--- src/rtl/stopwatch_mux_display_pkg.sv ---
// Shared constants for the stopwatch: segment patterns, display FSM states, digit moduli.
package stopwatch_mux_display_pkg;

  localparam logic [0:0] ST_BLANK = 1'b0;
  localparam logic [0:0] ST_DRIVE = 1'b1;

  localparam logic [6:0] SEG_OFF = 7'h7F;

  // Active-low, bit 0 = CA ... bit 6 = CG.
  function automatic logic [6:0] seg_encode(input logic [3:0] bcd);
    logic [6:0] seg;
    case (bcd)
      4'd0:    seg = 7'h40;
      4'd1:    seg = 7'h79;
      4'd2:    seg = 7'h24;
      4'd3:    seg = 7'h30;
      4'd4:    seg = 7'h19;
      4'd5:    seg = 7'h12;
      4'd6:    seg = 7'h02;
      4'd7:    seg = 7'h78;
      4'd8:    seg = 7'h00;
      4'd9:    seg = 7'h10;
      default: seg = SEG_OFF;
    endcase
    return seg;
  endfunction

  // Tens-of-seconds and tens-of-minutes positions roll over at 6.
  function automatic logic [3:0] digit_mod(input int unsigned idx);
    return (idx == 1 || idx == 3) ? 4'd6 : 4'd10;
  endfunction

endpackage

--- src/rtl/seg7_decoder.sv ---
// BCD digit to active-low seven-segment pattern.
module seg7_decoder
  import stopwatch_mux_display_pkg::*;
(
  input  logic [3:0] bcd_i,
  output logic [6:0] seg_o
);

  assign seg_o = seg_encode(bcd_i);

endmodule

--- src/rtl/stopwatch_mux_display.sv ---
// Up/down stopwatch with a multiplexed, blanked seven-segment display.
module stopwatch_mux_display
  import stopwatch_mux_display_pkg::*;
#(
  parameter int unsigned NUM_DIGITS   = 4,
  parameter int unsigned TICK_DIV     = 100_000_000,
  parameter int unsigned REFRESH_DIV  = 50_000,
  parameter int unsigned BLANK_CYCLES = 1_000
) (
  input  logic                  i_w_clk,
  input  logic                  i_w_reset,
  input  logic                  i_w_start_stop,
  input  logic                  i_w_clear,
  input  logic                  i_w_mode,
  output logic [NUM_DIGITS-1:0] o_r_an,
  output logic [6:0]            o_r_seg,
  output logic                  o_r_dp,
  output logic                  o_r_running
);

  localparam int unsigned PW = (TICK_DIV > 1) ? $clog2(TICK_DIV) : 1;
  localparam int unsigned CW = (REFRESH_DIV > 1) ? $clog2(REFRESH_DIV) : 1;
  localparam int unsigned SW = $clog2(NUM_DIGITS);

  logic [NUM_DIGITS-1:0][3:0] digits_q, digits_d;
  logic [PW-1:0]              presc_q, presc_d;
  logic                       running_q, running_d;
  logic                       tick;
  logic                       carry;
  logic                       count_zero;

  logic [0:0]                 state_q, state_d;
  logic [CW-1:0]              cnt_q, cnt_d;
  logic [SW-1:0]              slot_q, slot_d;
  logic [6:0]                 dec_seg;

  assign tick       = running_q && (presc_q == PW'(TICK_DIV - 1));
  assign count_zero = (digits_q == '0);

  always_comb begin
    digits_d  = digits_q;
    presc_d   = presc_q;
    running_d = running_q;
    carry     = 1'b1;
    if (i_w_start_stop) begin
      running_d = (i_w_mode && count_zero) ? 1'b0 : ~running_q;
    end
    if (i_w_clear) begin
      digits_d = '0;
      presc_d  = '0;
    end else begin
      if (running_q) begin
        presc_d = tick ? '0 : presc_q + 1'b1;
      end
      if (tick) begin
        // carry doubles as borrow when counting down
        for (int unsigned i = 0; i < NUM_DIGITS; i++) begin
          if (carry) begin
            if (!i_w_mode) begin
              if (digits_q[i] == 4'(digit_mod(i) - 4'd1)) begin
                digits_d[i] = 4'd0;
              end else begin
                digits_d[i] = digits_q[i] + 4'd1;
                carry       = 1'b0;
              end
            end else begin
              if (digits_q[i] == 4'd0) begin
                digits_d[i] = 4'(digit_mod(i) - 4'd1);
              end else begin
                digits_d[i] = digits_q[i] - 4'd1;
                carry       = 1'b0;
              end
            end
          end
        end
        if (i_w_mode && (digits_d == '0)) begin
          running_d = 1'b0;
        end
      end
    end
  end

  always_ff @(posedge i_w_clk or posedge i_w_reset) begin
    if (i_w_reset) begin
      digits_q  <= '0;
      presc_q   <= '0;
      running_q <= 1'b0;
    end else begin
      digits_q  <= digits_d;
      presc_q   <= presc_d;
      running_q <= running_d;
    end
  end

  always_comb begin
    state_d = state_q;
    cnt_d   = cnt_q + 1'b1;
    slot_d  = slot_q;
    case (state_q)
      ST_BLANK: begin
        if (cnt_q == CW'(BLANK_CYCLES - 1)) begin
          state_d = ST_DRIVE;
          cnt_d   = '0;
        end
      end
      ST_DRIVE: begin
        if (cnt_q == CW'(REFRESH_DIV - BLANK_CYCLES - 1)) begin
          state_d = ST_BLANK;
          cnt_d   = '0;
          slot_d  = (slot_q == SW'(NUM_DIGITS - 1)) ? '0 : slot_q + 1'b1;
        end
      end
      default: begin
        state_d = ST_BLANK;
        cnt_d   = '0;
      end
    endcase
  end

  seg7_decoder u_seg7_decoder (
    .bcd_i (digits_q[slot_q]),
    .seg_o (dec_seg)
  );

  // Outputs are registered from the current state, so they trail the FSM by one clock.
  always_ff @(posedge i_w_clk or posedge i_w_reset) begin
    if (i_w_reset) begin
      state_q <= ST_BLANK;
      cnt_q   <= '0;
      slot_q  <= '0;
      o_r_an  <= '1;
      o_r_seg <= SEG_OFF;
      o_r_dp  <= 1'b1;
    end else begin
      state_q <= state_d;
      cnt_q   <= cnt_d;
      slot_q  <= slot_d;
      if (state_q == ST_DRIVE) begin
        o_r_an  <= ~(NUM_DIGITS'(1) << slot_q);
        o_r_seg <= dec_seg;
        o_r_dp  <= (slot_q != SW'(2));
      end else begin
        o_r_an  <= '1;
        o_r_seg <= SEG_OFF;
        o_r_dp  <= 1'b1;
      end
    end
  end

  assign o_r_running = running_q;

endmodule

--- config.mk ---
export PLATFORM = ihp-sg13g2
export DESIGN_NAME = stopwatch_mux_display
export DESIGN_NICKNAME = d
export VERILOG_FILES = /design/src/rtl/stopwatch_mux_display_pkg.sv /design/src/rtl/seg7_decoder.sv /design/src/rtl/stopwatch_mux_display.sv
export SDC_FILE = /design/constraint.sdc
export NUM_CORES = 1
export LEC_CHECK = 0
export ABC_AREA = 1
export BUFFER_PORTS_ARGS = -buffer_cell sg13g2_buf_2
export CORE_MARGIN = 25
export CORE_UTILIZATION = 48
export CTS_BUF_LIST = sg13g2_buf_2 sg13g2_buf_4 sg13g2_buf_8
export DETAILED_ROUTE_END_ITERATION = 16
export PLACE_DENSITY = 0.77
export SLEW_MARGIN = 10
export SYNTH_ARGS = -nofsm -noshare
export SYNTH_HDL_FRONTEND = slang
export SYNTH_SLANG_ARGS = --single-unit
--- constraint.sdc ---
create_clock -name i_w_clk -period 2.4 [get_ports i_w_clk]
set_clock_uncertainty 0.2 [all_clocks]
set_input_delay 0 -clock i_w_clk [delete_from_list [all_inputs] [get_ports i_w_clk]]
set_output_delay 0 -clock i_w_clk [all_outputs]
set_load 0.005 [all_outputs]
# ---- Yosys cells after proc, flatten, opt, wreduce, memory -nomap -nowiden
# Memories as Yosys holds them, arrays and structs flattened.
# Cells that the tools add are included.
dict set report word_totals {
  ff_bits 75
  latch_bits 0
  ramBits 0
  rom_bits 112
  output_inout_bits 13
  n_memories 1
}
dict set report op_classes {
  add_sub_neg 11
  multipliers 0
  div 0
  order_cmp 1
  n_eq_ne 9
  n_shift 1
  n_mux 62
  bitwise 3
  reduce_logical 12
}
# name depth width read_ports rd_clocked_by_memory_dff write_ports line_no
set mem_list {}
lappend mem_list {{(no name shown)} 16 7 1 0 0 stopwatch_mux_display_pkg.sv:12} ;# case (bcd)
# cell n
set op_table {}
lappend op_table {{$mux W4} 25}
lappend op_table {{$mux W27} 3}
lappend op_table {{$mux W16} 4}
lappend op_table {{$logic_not A16 Y1} 2}
lappend op_table {{$pmux W16 S2} 1}
lappend op_table {{$add A27 B1 Y27 const B} 1}
lappend op_table {{$eq A27 B27 Y1 const B} 1}
lappend op_table {{$mux W1} 25}
lappend op_table {{$add A16 B1 Y16 const B} 1}
lappend op_table {{$add A4 B1 Y4 const B} 4}
lappend op_table {{$eq A16 B10 Y1 const B} 1}
lappend op_table {{$eq A16 B16 Y1 const B} 1}
lappend op_table {{$logic_not A4 Y1} 4}
lappend op_table {{$sub A4 B1 Y4 const B} 4}
lappend op_table {{$bmux W4 S2} 1}
lappend op_table {{$eq A4 B3 Y1 const B} 2}
lappend op_table {{$eq A4 B4 Y1 const B} 2}
lappend op_table {{$mux W7} 1}
lappend op_table {{$not A4 Y4} 1}
lappend op_table {{$reduce_bool A2 Y1} 2}
lappend op_table {{$shl A1 B2 Y4 const A} 1}
lappend op_table {{$logic_and A1 B1 Y1} 3}
lappend op_table {{$lt A2 B3 Y1 const B} 1}
lappend op_table {{$add A2 B1 Y2 const B} 1}
lappend op_table {{other kinds (6)} 7}

# ---- Depth between registers and ports, before layout
# Gate-level depths: netlist of the first run.
dict set report depth {
  ltp_word 19
  depth_mapped 17
  depth_no_buf 15
}

# ---- Cells and area by module
# From an unflattened synthesis of the first run, not the netlist that was laid out.
dict set report unflattened {
  hier_cells 560
  hier_area_um2 7689.1
}
# module instances cells_per_inst area_each_um2 seq_area_each_um2
set by_module_without_submodules {}
lappend by_module_without_submodules {stopwatch_mux_display 1 533 7464.2 3625.2}
lappend by_module_without_submodules {seg7_decoder 1 27 224.9 0.0}

# ---- Worst setup path before layout of the first run
# OpenSTA, ideal clock, no wires.
dict set report synth_timing {
  path_kind {register to register}
  start {reg digits_q[0] in the netlist's numbering}
  end {reg running_q (netlist: o_r_running)}
  arrival_time_ps 1216
  t_required_ps 2082
  setup_slack_ps 866
  path_stages_with_launch 17
  path_buffers 2
  period_less_slack_ps 1534
  path_cell_list {dfrbpq_1 -> buf_16 -> nor2_2 -> nand3_1 -> nand2_2 -> nand2_2 -> nor2_2 -> buf_8 -> inv_2 -> nand2_1 -> nand2_2 -> nor2_1 -> nand2_1 -> nor2_1 -> nand2_2 -> nor2b_2 -> nor2b_2}
}
dict set report synth_between {
  elab_chain_cells 19
}
# element line_no
set synth_lines {}
lappend synth_lines {{from (decl)} stopwatch_mux_display.sv:25} ;# logic [NUM_DIGITS-1:0][3:0] digits_q, digits_d;
lappend synth_lines {{from (signal assigned)} stopwatch_mux_display.sv:89} ;# digits_q <= digits_d;
lappend synth_lines {{$eq A4 B4 Y1 or $logic_not A4 Y1 (tied branches)} {stopwatch_mux_display.sv:60, stopwatch_mux_display.sv:67}}
lappend synth_lines {{$mux W1, on equally long branches} {stopwatch_mux_display.sv:60, stopwatch_mux_display.sv:67}}
lappend synth_lines {{$mux W1} stopwatch_mux_display.sv:59} ;# if (!i_w_mode) begin
lappend synth_lines {{$mux W1} stopwatch_mux_display.sv:55} ;# if (tick) begin
lappend synth_lines {{$mux W1} stopwatch_mux_display.sv:48} ;# if (i_w_clear) begin
lappend synth_lines {{$mux W1} stopwatch_mux_display.sv:58} ;# if (carry) begin
lappend synth_lines {{$mux W1} stopwatch_mux_display.sv:55}
lappend synth_lines {{$mux W1} stopwatch_mux_display.sv:48}
lappend synth_lines {{[... 4 more ...]} -}
lappend synth_lines {{$mux W4} stopwatch_mux_display.sv:55}
lappend synth_lines {{$mux W4} stopwatch_mux_display.sv:48}
lappend synth_lines {{$logic_not A16 Y1} stopwatch_mux_display.sv:76} ;# if (i_w_mode && (digits_d == '0)) begin
lappend synth_lines {{$logic_and A1 B1 Y1} stopwatch_mux_display.sv:76}
lappend synth_lines {{$mux W1} stopwatch_mux_display.sv:76}
lappend synth_lines {{$mux W1} stopwatch_mux_display.sv:55}
lappend synth_lines {{$mux W1 *} stopwatch_mux_display.sv:48}
lappend synth_lines {{via running_d} stopwatch_mux_display.sv:27} ;# logic running_q, running_d;
lappend synth_lines {{to (signal assigned)} stopwatch_mux_display.sv:91} ;# running_q <= running_d;
lappend synth_lines {{to (decl)} stopwatch_mux_display.sv:27}
# The timed path passes the listed nets; every way through them passes the cells marked *. The select of a mux whose other input is x is not followed.
# A chain may end at the register's enable or synchronous reset.

# ---- Final worst setup path of the first run
# Same ends and word-level chain as after synthesis.

==> results.cfg, run 1 <==
[sta]
rsz0062_at_grt = no
setup_tns_ns = 0
min_period_ns = 2.25
fmax_mhz = 445
worstMarginPinSlew_ns = 0.275
fanout_violations = 1
setup_viol = 0
fin_crit_sh_pct = 93.7
slew_violations = 0
hold_viol_final = 0
maxSlewHeadroom_pct = 89.0
holdWs_ns = 0.0591
layout_setup_ws_ns = 0.151

[global_route]
grt_pass1_vias = 3794
track_usage_pct = 5.93
grt-ovfl-total = 0
grt_max_degree = 17
grt_first_pass_wirelength_mm = 22.1
antenna_found_initial = 0

[detailed_routing]
highest_layer = Metal5
final_antenna_net_count = 0
wire_per_inst_um = 20.3
drt-total-wl_mm = 12.9
dr_wl_metal4_um = 537
route.metal3.wl_mm = 5.39
wl_metal2_mm = 6.92
via_per_inst = 6.11
drt_iter0_markers = 294
dr.pass1.iters = 4
route.vias.total = 3869
route.detailed.drc = 0

[setup_path]
crit_end = o_r_running
slowest_delay_ns = 0.37
worst_setup_path_start_kind = register
cp.arrival_ns = 2.26
path_class = reg -> reg
path_cells = nor2_2 > nand3_1 > nand2_2 > nand2_2 > nor2_2 > buf_1 > nand3_1 > o21ai_1 > nand2_2 > nor2_2 > nor2b_2 > nor2b_2 > dlygate4sd3_1
crit_path_end_kind = register
rr_worst_depth = 13
reg2reg_to = o_r_running
slowest_stage = dlygate4sd3_1
crit_start = digits_q[0]
timing.rr.start = digits_q[0]
critPathRequiredTime_ns = 2.42
critPathMaxFanout = 8
r2r_slack_ns = 0.15

[layout]
n_fill_cell = 901
stdcell_area_mm2 = 0.00852
postLayoutCoreUtil_pct = 53.3
stdcell_count = 633
drive_above_1_share_pct = 9.95
diodes = 0
finalNetCount = 634
syn_to_final_growth_pct = 7.36

[synth]
syn_area_per_cell_um2 = 13.6
yosysUniqueCellTypes = 30
synthCells = 582
postSynthRegisterBits = 74
synth-seq-area-share_pct = 45.7
synth.net_count = 587
syn_area_mm2 = 0.00794
ys_warn_count = 1

[floorplan]
die-height_um = 179
dieArea_mm2 = 0.0319
initial_core_util_pct = 49.7
row_count = 33
num_io_pins = 18
tapCellCount = 0
fp.dieW_um = 179
core_mm2 = 0.0160

[power_and_ir_drop]
p_leak_nw = 502
peakVddDrop_mv = 3.82
cellPowerDensity_mw_per_mm2 = 307
fin_total_pwr_mw = 2.62

[place]
dp.cells = 603
dp_hpwl_mm = 10.1
dpl_cell_area_mm2 = 0.00800
gp_congestion = 0.509
post-place-ws_ns = 0.524
io_buffers = 17

[clock_tree]
clk_latency_ns = 0.34
cts_made_buffers = 17
root_buffer = buf_4
h-tree-depth = 4
cts.sinks = 74
clkTransAtPathRegs_ns = 0.03
cts_tree = built
cts_buffer_depth = 2

[worst_hold_path]
hold_path.class = reg -> reg

[run]
cap_violations = 0

[outcome]
violations = max-fanout violations
status = finished with violations
-- final cells by class --
cell class | instances | area (um2) | area share [%]
Sequential cell | 74 | 3630 | 42.5
Multi-Input combinational cell | 397 | 3550 | 41.6
Inverter | 90 | 495 | 5.81
Timing Repair Buffer | 49 | 432 | 5.07
Clock buffer | 17 | 392 | 4.60
Clock inverter | 6 | 32.7 | 0.383
-- report_power, final --
part / internal, mW / switching (mW) / total (mW)
clock: 0.509 / 0.322 / 0.832
sequential: 1.68 / 0.00962 / 1.69
combinational: 0.0360 / 0.0642 / 0.100
-- worst min-delay path by stage --
stage | from | end | slack [ns] | depth (start not counted)
global placement | i_w_start_stop | o_r_running | 0.04 | 3
detailed placement | i_w_start_stop | o_r_running | 0.04 | 3
finish | slot_q[0] | o_r_an[0] | 0.06 | 1
CTS | slot_q[0] | o_r_an[0] | 0.06 | 1
floorplan | i_w_start_stop | o_r_running | -0.05 | 2
global route | slot_q[0] | o_r_an[0] | 0.07 | 1
-- sequential cells by signal (all words and copies together), names as in the netlist --
name	flops
cnt_q	16
state_q	1
o_r_seg	7
digits_q	16
o_r_running	1
o_r_an	3
o_r_dp	1
presc_q	27
slot_q	2
-- placed cells by master (no fill, tap or decap), types with 10 or more instances in the layout --
| master | instances |
|---|---|
| inv_1 | 93 |
| buf_1 | 27 |
| nand3_1 | 33 |
| buf_8 | 16 |
| nand2_1 | 75 |
| nor2b_1 | 10 |
| xnor2_1 | 11 |
| nor2_1 | 89 |
| nor3_1 | 43 |
| nand4_1 | 14 |
| nand2_2 | 11 |
| o21ai_1 | 32 |
| buf_2 | 17 |
| nand2b_1 | 10 |
| dfrbpq_1 | 74 |
| a21oi_1 | 30 |
-- cells in the mapped netlist, drive strengths merged --
| library cell | n | area share (%) |
|---|---|---|
| a21o | 2 | 0.32 |
| a21oi | 30 | 3.4 |
| a221oi | 6 | 1.1 |
| a22oi | 1 | 0.14 |
| and2 | 4 | 0.46 |
| and3 | 1 | 0.16 |
| buf | 21 | 3.4 |
| dfrbpq | 74 | 46 |
| inv | 90 | 6.2 |
| nand2 | 86 | 8.4 |
| nand2b | 10 | 1.1 |
| nand3 | 33 | 3.8 |
| nand3b | 3 | 0.48 |
| nand4 | 14 | 1.9 |
| nor2 | 96 | 9.1 |
| nor2b | 13 | 1.6 |
| nor3 | 48 | 5.9 |
| nor4 | 5 | 0.69 |
| o21ai | 32 | 3.7 |
| xnor2 | 11 | 2.0 |
| xor2 | 2 | 0.37 |
-- worst max-delay path, delay by kind of cell, from the launching register on --
family,cells,cell delay (ns)
compound gates,1,0.15
simple gates,10,0.99
buf+inv,2,0.54
flops,1,0.25
-- per-layer routing --
| metal | vias to the layer above | GRT usage, % |
|---|---|---|
| Metal2 | 1728 | 15.6 |
| Metal4 | 5 | 0 |
| Metal5 | - | 0 |
| Metal3 | 108 | 8.87 |
| Metal1 | 2028 | - |
-- cells by family after synthesis --
| group | Yosys count | synth area share, % |
|---|---|---|
| simple gates | 313 | 33.6 |
| buf+inv | 111 | 9.67 |
| flops | 74 | 45.7 |
| compound gates | 71 | 8.64 |
| xor+xnor | 13 | 2.38 |
-- what timing repair did --
item | 4_1_cts | 5_1_grt
gates resized for setup | 0 | 0
setup endpoints to repair | 0 | 1
hold buffers | 5 | 0
setup buffers | 0 | 2
endpoints found under the hold margin | 52 | 0
Note: power is estimated with default switching activity, not from simulation.
==> run 2, diff against run 1 <==
--- a/config.mk
+++ b/config.mk
@@ -7,7 +7,6 @@
 export LEC_CHECK = 0
 export ABC_AREA = 1
 export BUFFER_PORTS_ARGS = -buffer_cell sg13g2_buf_2
-export CORE_MARGIN = 25
 export CORE_UTILIZATION = 48
 export CTS_BUF_LIST = sg13g2_buf_2 sg13g2_buf_4 sg13g2_buf_8
 export DETAILED_ROUTE_END_ITERATION = 16
@@ -15,4 +14,5 @@
 export SLEW_MARGIN = 10
 export SYNTH_ARGS = -nofsm -noshare
 export SYNTH_HDL_FRONTEND = slang
+export SYNTH_HIERARCHICAL = 1
 export SYNTH_SLANG_ARGS = --single-unit
==> run 2 against run 1 <==
Net effect: critical endpoint is now presc_q[22]; cell area down 2.4%; clock power hardly changed; combinational power decreased by 6%; largest cell class unchanged; synthesized cell count down 3.8%; the flow still finishes with violations (max-fanout violations); highest routed layer is now Metal4; worst hold slack worse by 0.0033 ns; largest power group unchanged; area after synthesis decreased by 3.1%; register-to-register slack better by 0.40 ns.
==> results.cfg, run 2 <==
[outcome]
status = finished with violations
violations = max-fanout violations

[detailed_routing]
final_antenna_net_count = 0
dr.pass1.iters = 4
via_per_inst = 6.13
drt-total-wl_mm = 12.5
route.vias.total = 3726
drt_iter0_markers = 222
route.detailed.drc = 0
wire_per_inst_um = 20.5

[setup_path]
cp.arrival_ns = 1.86
rr_worst_depth = 10
reg2reg_to = presc_q[22]
r2r_slack_ns = 0.55
path_class = reg -> reg
slowest_delay_ns = 0.26
critPathRequiredTime_ns = 2.41
path_buf_inv = 1
crit_family = simple AND/OR/NAND/NOR gates
worst_setup_path_start_kind = register
timing.rr.start = o_r_running
critPathMaxFanout = 6
slowest_stage = dfrbpq_1
path_cells = inv_2 > nand2_2 > nand3_1 > nor3_2 > nand4_1 > nor3_1 > nand4_1 > nand2_1 > nand2_1 > nor2b_1
crit_path_end_kind = register

[layout]
n_fill_cell = 901
stdcell_count = 608
mostFrequentLayoutCells = nand2_1, inv_1, dfrbpq_1
top_register = presc_q
top_regs = presc_q (27), cnt_q (16), digits_q (16)
syn_to_final_growth_pct = 8.19
largest_register_ff_count = 27
stdcell_area_mm2 = 0.00832
finalNetCount = 609
multi_input_area_mm2 = 0.00340
mostFrequentLayoutCell = nand2_1
drive_above_1_share_pct = 10.5
postLayoutCoreUtil_pct = 52.8
diodes = 0
register_area_mm2 = 0.00363

[power_and_ir_drop]
peakVddDrop_mv = 10.3
fin_total_pwr_mw = 2.63
p_leak_nw = 500
cellPowerDensity_mw_per_mm2 = 316

[clock_tree]
root_buffer = buf_4
cts_buffer_depth = 2
cts_made_buffers = 17
cts-resized-gates = 0
clk_latency_ns = 0.33
h-tree-depth = 4
cts.sinks = 74
cts_tree = built
clkTransAtPathRegs_ns = 0.03

[sta]
maxSlewHeadroom_pct = 88.0
fin_crit_sh_pct = 77.1
worstMarginPinSlew_ns = 0.301
slew_violations = 0
fmax_mhz = 540
fanout_violations = 1
setup_tns_ns = 0
min_period_ns = 1.85
setup_viol = 0
layout_setup_ws_ns = 0.549
hold_viol_final = 0
rsz0062_at_grt = no
holdWs_ns = 0.0559

[synth]
syn_area_per_cell_um2 = 13.7
yosysTopAreaCell = dfrbpq_1
synth.top_cells.by_count = nand2_1, inv_1, dfrbpq_1, nor2_1
synth-seq-area-share_pct = 47.1
synthCells = 560
postSynthRegisterBits = 74
synth_top_area_share_pct = 47.1
yosysUniqueCellTypes = 27
ys_top_cells_by_area = dfrbpq_1, nand2_1, nor2_1
ys.flop_type = dfrbpq_1
syn_area_mm2 = 0.00769
synth.net_count = 565
synth.most_common_cell = nand2_1
ys_warn_count = 4

[worst_hold_path]
hold-path-cell-count = 5
hold_path.class = in -> reg
worstHoldStart = i_w_clear
hold_path_end = digits_q[5]

[global_route]
grt_max_degree = 17
track_usage_pct = 6.83
grtUsagemetal2_pct = 18.1
grt_first_pass_wirelength_mm = 21.0
grt_pass1_vias = 3620
use_metal3_pct = 10.1
metal4_usage_pct = 0.104
grt-busiest-layer = Metal2
grt-ovfl-total = 0
antenna_found_initial = 0

[floorplan]
fp.dieW_um = 162
dieArea_mm2 = 0.0261
initial_core_util_pct = 48.8
tapCellCount = 0
num_io_pins = 18
core_mm2 = 0.0157
row_count = 33
die-height_um = 162

[place]
gp_congestion = 0.460
dp.cells = 581
dp_hpwl_mm = 9.46
post-place-ws_ns = 0.603
io_buffers = 17
dpl_cell_area_mm2 = 0.00783

[run]
cap_violations = 0
[run 2: cell count changes after synthesis, moves of 6 or more]
cell / delta
a221oi_1: -6
a22oi_1: +7
nand2_1: +22
nand2b_1: -6
nand3_1: -9
nor2_1: -23
o21ai_1: +6
[run 2: worst register-to-register path, stage delays in order, from the launching register on]
cell and delay [ns]:
dfrbpq_1 0.26, inv_2 0.07, nand2_2 0.07, nand3_1 0.13, nor3_2 0.16, nand4_1 0.20, nor3_1 0.26, nand4_1 0.21
nand2_1 0.07, nand2_1 0.05, nor2b_1 0.06
[run 2: cells by family (layout without fill, tap and decap cells)]
| group | after synthesis | after routing | synth area share, % |
|---|---|---|---|
| XOR/XNOR | 16 | 16 | 3.02 |
| flip-flops | 74 | 74 | 47.1 |
| AND/OR/NAND/NOR | 288 | 288 | 31.9 |
| AO/OA/AOI/OAI | 77 | 77 | 9.36 |
| buffers and inverters | 105 | 153 | 8.61 |
[run 2: area by class of cell]
cell class	instances	share of cell area (%)
clock buffers	17	4.71
clock inverters	6	0.393
inverters	89	6.04
multi-input cells	381	40.9
flip-flops and latches	74	43.6
repair buffers	41	4.38
[run 2: worst max-delay path by stage]
| stage | start | to | depth (start not counted) | slack, ns |
|---|---|---|---|---|
| after global routing | digits_q[2] | o_r_running | 12 | 0.39 |
| after floorplan | i_w_reset | cnt_q[0] | 1 | 0.70 |
| after detailed placement | o_r_running | presc_q[26] | 9 | 0.60 |
| after global placement | o_r_running | presc_q[26] | 9 | 0.66 |
| after CTS | o_r_running | presc_q[26] | 9 | 0.58 |
| final | o_r_running | presc_q[22] | 10 | 0.55 |
[run 2: metal layers]
metal / wire length, um / part of all wire [%]
Metal2: 6490 / 52
Metal3: 5150 / 41
Metal4: 838 / 6.7
Metal5: 0 / 0
[run 2: timing repair]
| action | CTS | global route |
|---|---|---|
| endpoints found under the hold margin | 29 | 0 |
| setup endpoints to repair | 0 | 0 |
| hold buffers | 4 | 0 |
| setup buffers | 0 | 0 |
[run 2: power breakdown]
part	switching, mW	internal [mW]
Combinational	0.0621	0.0320
Clock	0.324	0.509
Sequential	0.0142	1.69
==> run 3, diff against run 2 <==
--- a/config.mk
+++ b/config.mk
@@ -10,7 +10,7 @@
 export CORE_UTILIZATION = 48
 export CTS_BUF_LIST = sg13g2_buf_2 sg13g2_buf_4 sg13g2_buf_8
 export DETAILED_ROUTE_END_ITERATION = 16
-export PLACE_DENSITY = 0.77
+export PLACE_DENSITY = 0.8
 export SLEW_MARGIN = 10
 export SYNTH_ARGS = -nofsm -noshare
 export SYNTH_HDL_FRONTEND = slang
==> constraint.sdc (replaced) <==
create_clock -name i_w_clk -period 1.54 [get_ports i_w_clk]
set_clock_uncertainty 0.2 [all_clocks]
set_input_delay 0 -clock i_w_clk [delete_from_list [all_inputs] [get_ports i_w_clk]]
set_output_delay 0 -clock i_w_clk [all_outputs]
set_load 0.005 [all_outputs]
==> run 3 against run 2 <==
Net effect: the run ends with max-fanout violations, negative setup slack unresolved; critical path depth stayed put; critical endpoint is now presc_q[26]; flip-flop and latch count unchanged; die area unchanged; register-to-register slack got worse by 0.64 ns; maximum frequency increased by 13%; total power increased by 64%; cell area up 15%; worst hold slack better by 0.0085 ns; core utilization increased by 7.8 points; combinational power increased by 120%.
==> results.cfg, run 3 (same netlist as run 2, synthesis figures left out) <==
[sta]
min_period_ns = 1.63
fanout_violations = 1
layout_setup_ws_ns = -0.0933
fmax_mhz = 612
hold_viol_final = 0
worstMarginPinSlew_ns = 0.245
rsz0062_at_grt = yes
maxSlewHeadroom_pct = 90.2
setup_viol = 10
fin_crit_sh_pct = 106
holdWs_ns = 0.0643
slew_violations = 0

[power_and_ir_drop]
p_leak_nw = 450
cellPowerDensity_mw_per_mm2 = 451
peakVddDrop_mv = 8.91

[layout]
n_fill_cell = 788
finalNetCount = 712
postLayoutCoreUtil_pct = 60.6
mostFrequentLayoutCells = buf_1, inv_1, nand2_1
mostFrequentLayoutCell = buf_1
diodes = 0
syn_to_final_growth_pct = 24.1
top_regs = presc_q (27), cnt_q (16), digits_q (16)
top_register = presc_q
largest_register_ff_count = 27
drive_above_1_share_pct = 22.5

[worst_hold_path]
hold_path_end = o_r_running
worstHoldStart = i_w_start_stop
hold_path.class = in -> reg
hold-path-cell-count = 4

[detailed_routing]
final_antenna_net_count = 0
wire_per_inst_um = 21.2
via_per_inst = 6.04
dr.pass1.iters = 4
drt-total-wl_mm = 15.2
route.vias.total = 4347
drt_iter0_markers = 397
route.detailed.drc = 0

[setup_path]
rr_worst_depth = 10
path_class = reg -> reg
timing.rr.start = presc_q[4]
critPathMaxFanout = 3
crit_path_end_kind = register
slowest_delay_ns = 0.19
worst_setup_path_start_kind = register
path_cells = nand2_2 > nor2_2 > nand4_1 > nor3_2 > nand4_1 > nor3_2 > buf_1 > nand3_1 > nand2_1 > nor2b_2
slowest_stage = dfrbpq_2
reg2reg_to = presc_q[26]
r2r_slack_ns = -0.09
cp.arrival_ns = 1.65
critPathRequiredTime_ns = 1.55

[clock_tree]
clk_latency_ns = 0.33
cts_buffer_depth = 2
root_buffer = buf_4
cts_made_buffers = 17
cts.sinks = 74
h-tree-depth = 4
cts_tree = built
clkTransAtPathRegs_ns = 0.03

[run]
cap_violations = 0

[global_route]
track_usage_pct = 7.79
antenna_found_initial = 0
grt-ovfl-total = 0
grt_max_degree = 17
grt_first_pass_wirelength_mm = 24.5
grt_pass1_vias = 4151

[floorplan]
tapCellCount = 0
core_mm2 = 0.0157
dieArea_mm2 = 0.0261
row_count = 33
fp.dieW_um = 162
num_io_pins = 18
initial_core_util_pct = 48.8
die-height_um = 162

[place]
dp_hpwl_mm = 10.8
gp_congestion = 0.474
io_buffers = 17

[outcome]
status = finished with violations
violations = max-fanout violations, negative setup slack
-- run 3: worst max path at each step --
stage               depth (start not counted)     endpoint        from
floorplan                                   9  presc_q[26]  presc_q[5]
global placement                            9  presc_q[26]  presc_q[4]
detailed placement                          9  presc_q[26]  presc_q[4]
CTS                                         9  presc_q[22]  presc_q[2]
global route                               11  presc_q[25]  presc_q[4]
finish                                     10  presc_q[26]  presc_q[4]
-- run 3: timing repair --
action | in CTS | in global routing
resized for setup | 31 | 51
pin swaps | 14 | 25
endpoints found under the hold margin | 40 | 0
cloned | 0 | 0
setup buffers | 12 | 12
hold buffers | 4 | 0
setup endpoints to repair | 8 | 44
-- run 3: through the flow --
stage	cell area (um2)	TNS, ns	worst slack (ns)	power, mW	std cells
2_1_floorplan	7700	-0.00479	-0.00479	2.78	560
3_3_place_gp	8460	-0.0000121	-0.0000121	2.85	661
3_5_place_dp	8460	-0.719	-0.127	2.86	661
4_1_cts	9240	-0.235	-0.0445	4.31	709
5_1_grt	9540	-2.47	-0.198	4.42	720
6_report	9540	-0.579	-0.0933	4.30	720
-- run 3: critical path: cells and delay by family (launching register included) --
family / cells / cell delay, ns
AND/OR/NAND/NOR: 9 / 1.03
flip-flops: 1 / 0.19
buffers and inverters: 1 / 0.11
-- run 3: routing by layer --
layer / vias to the layer above / routed length, um / global-route usage (%)
Metal1: 2188 / - / -
Metal2: 1960 / 8220 / 21.0
Metal4: 2 / 1070 / 0.486
Metal5: - / 2 / 0
Metal3: 197 / 5950 / 10.9
-- run 3: area by class of cell --
| type | instances | area [um2] | area share [%] |
|---|---|---|---|
| clock buffers | 26 | 474 | 4.96 |
| clock inverters | 6 | 32.7 | 0.342 |
| inverters | 89 | 526 | 5.51 |
| multi-input cells | 381 | 3610 | 37.9 |
| flip-flops and latches | 74 | 3650 | 38.3 |
| repair buffers | 144 | 1250 | 13.1 |
-- run 3: power by group --
part / internal (mW) / switching [mW] / total, mW
Clock: 0.905 / 0.537 / 1.44
Combinational: 0.0797 / 0.131 / 0.211
Sequential: 2.64 / 0.0119 / 2.65
Total: 3.62 / 0.679 / 4.30
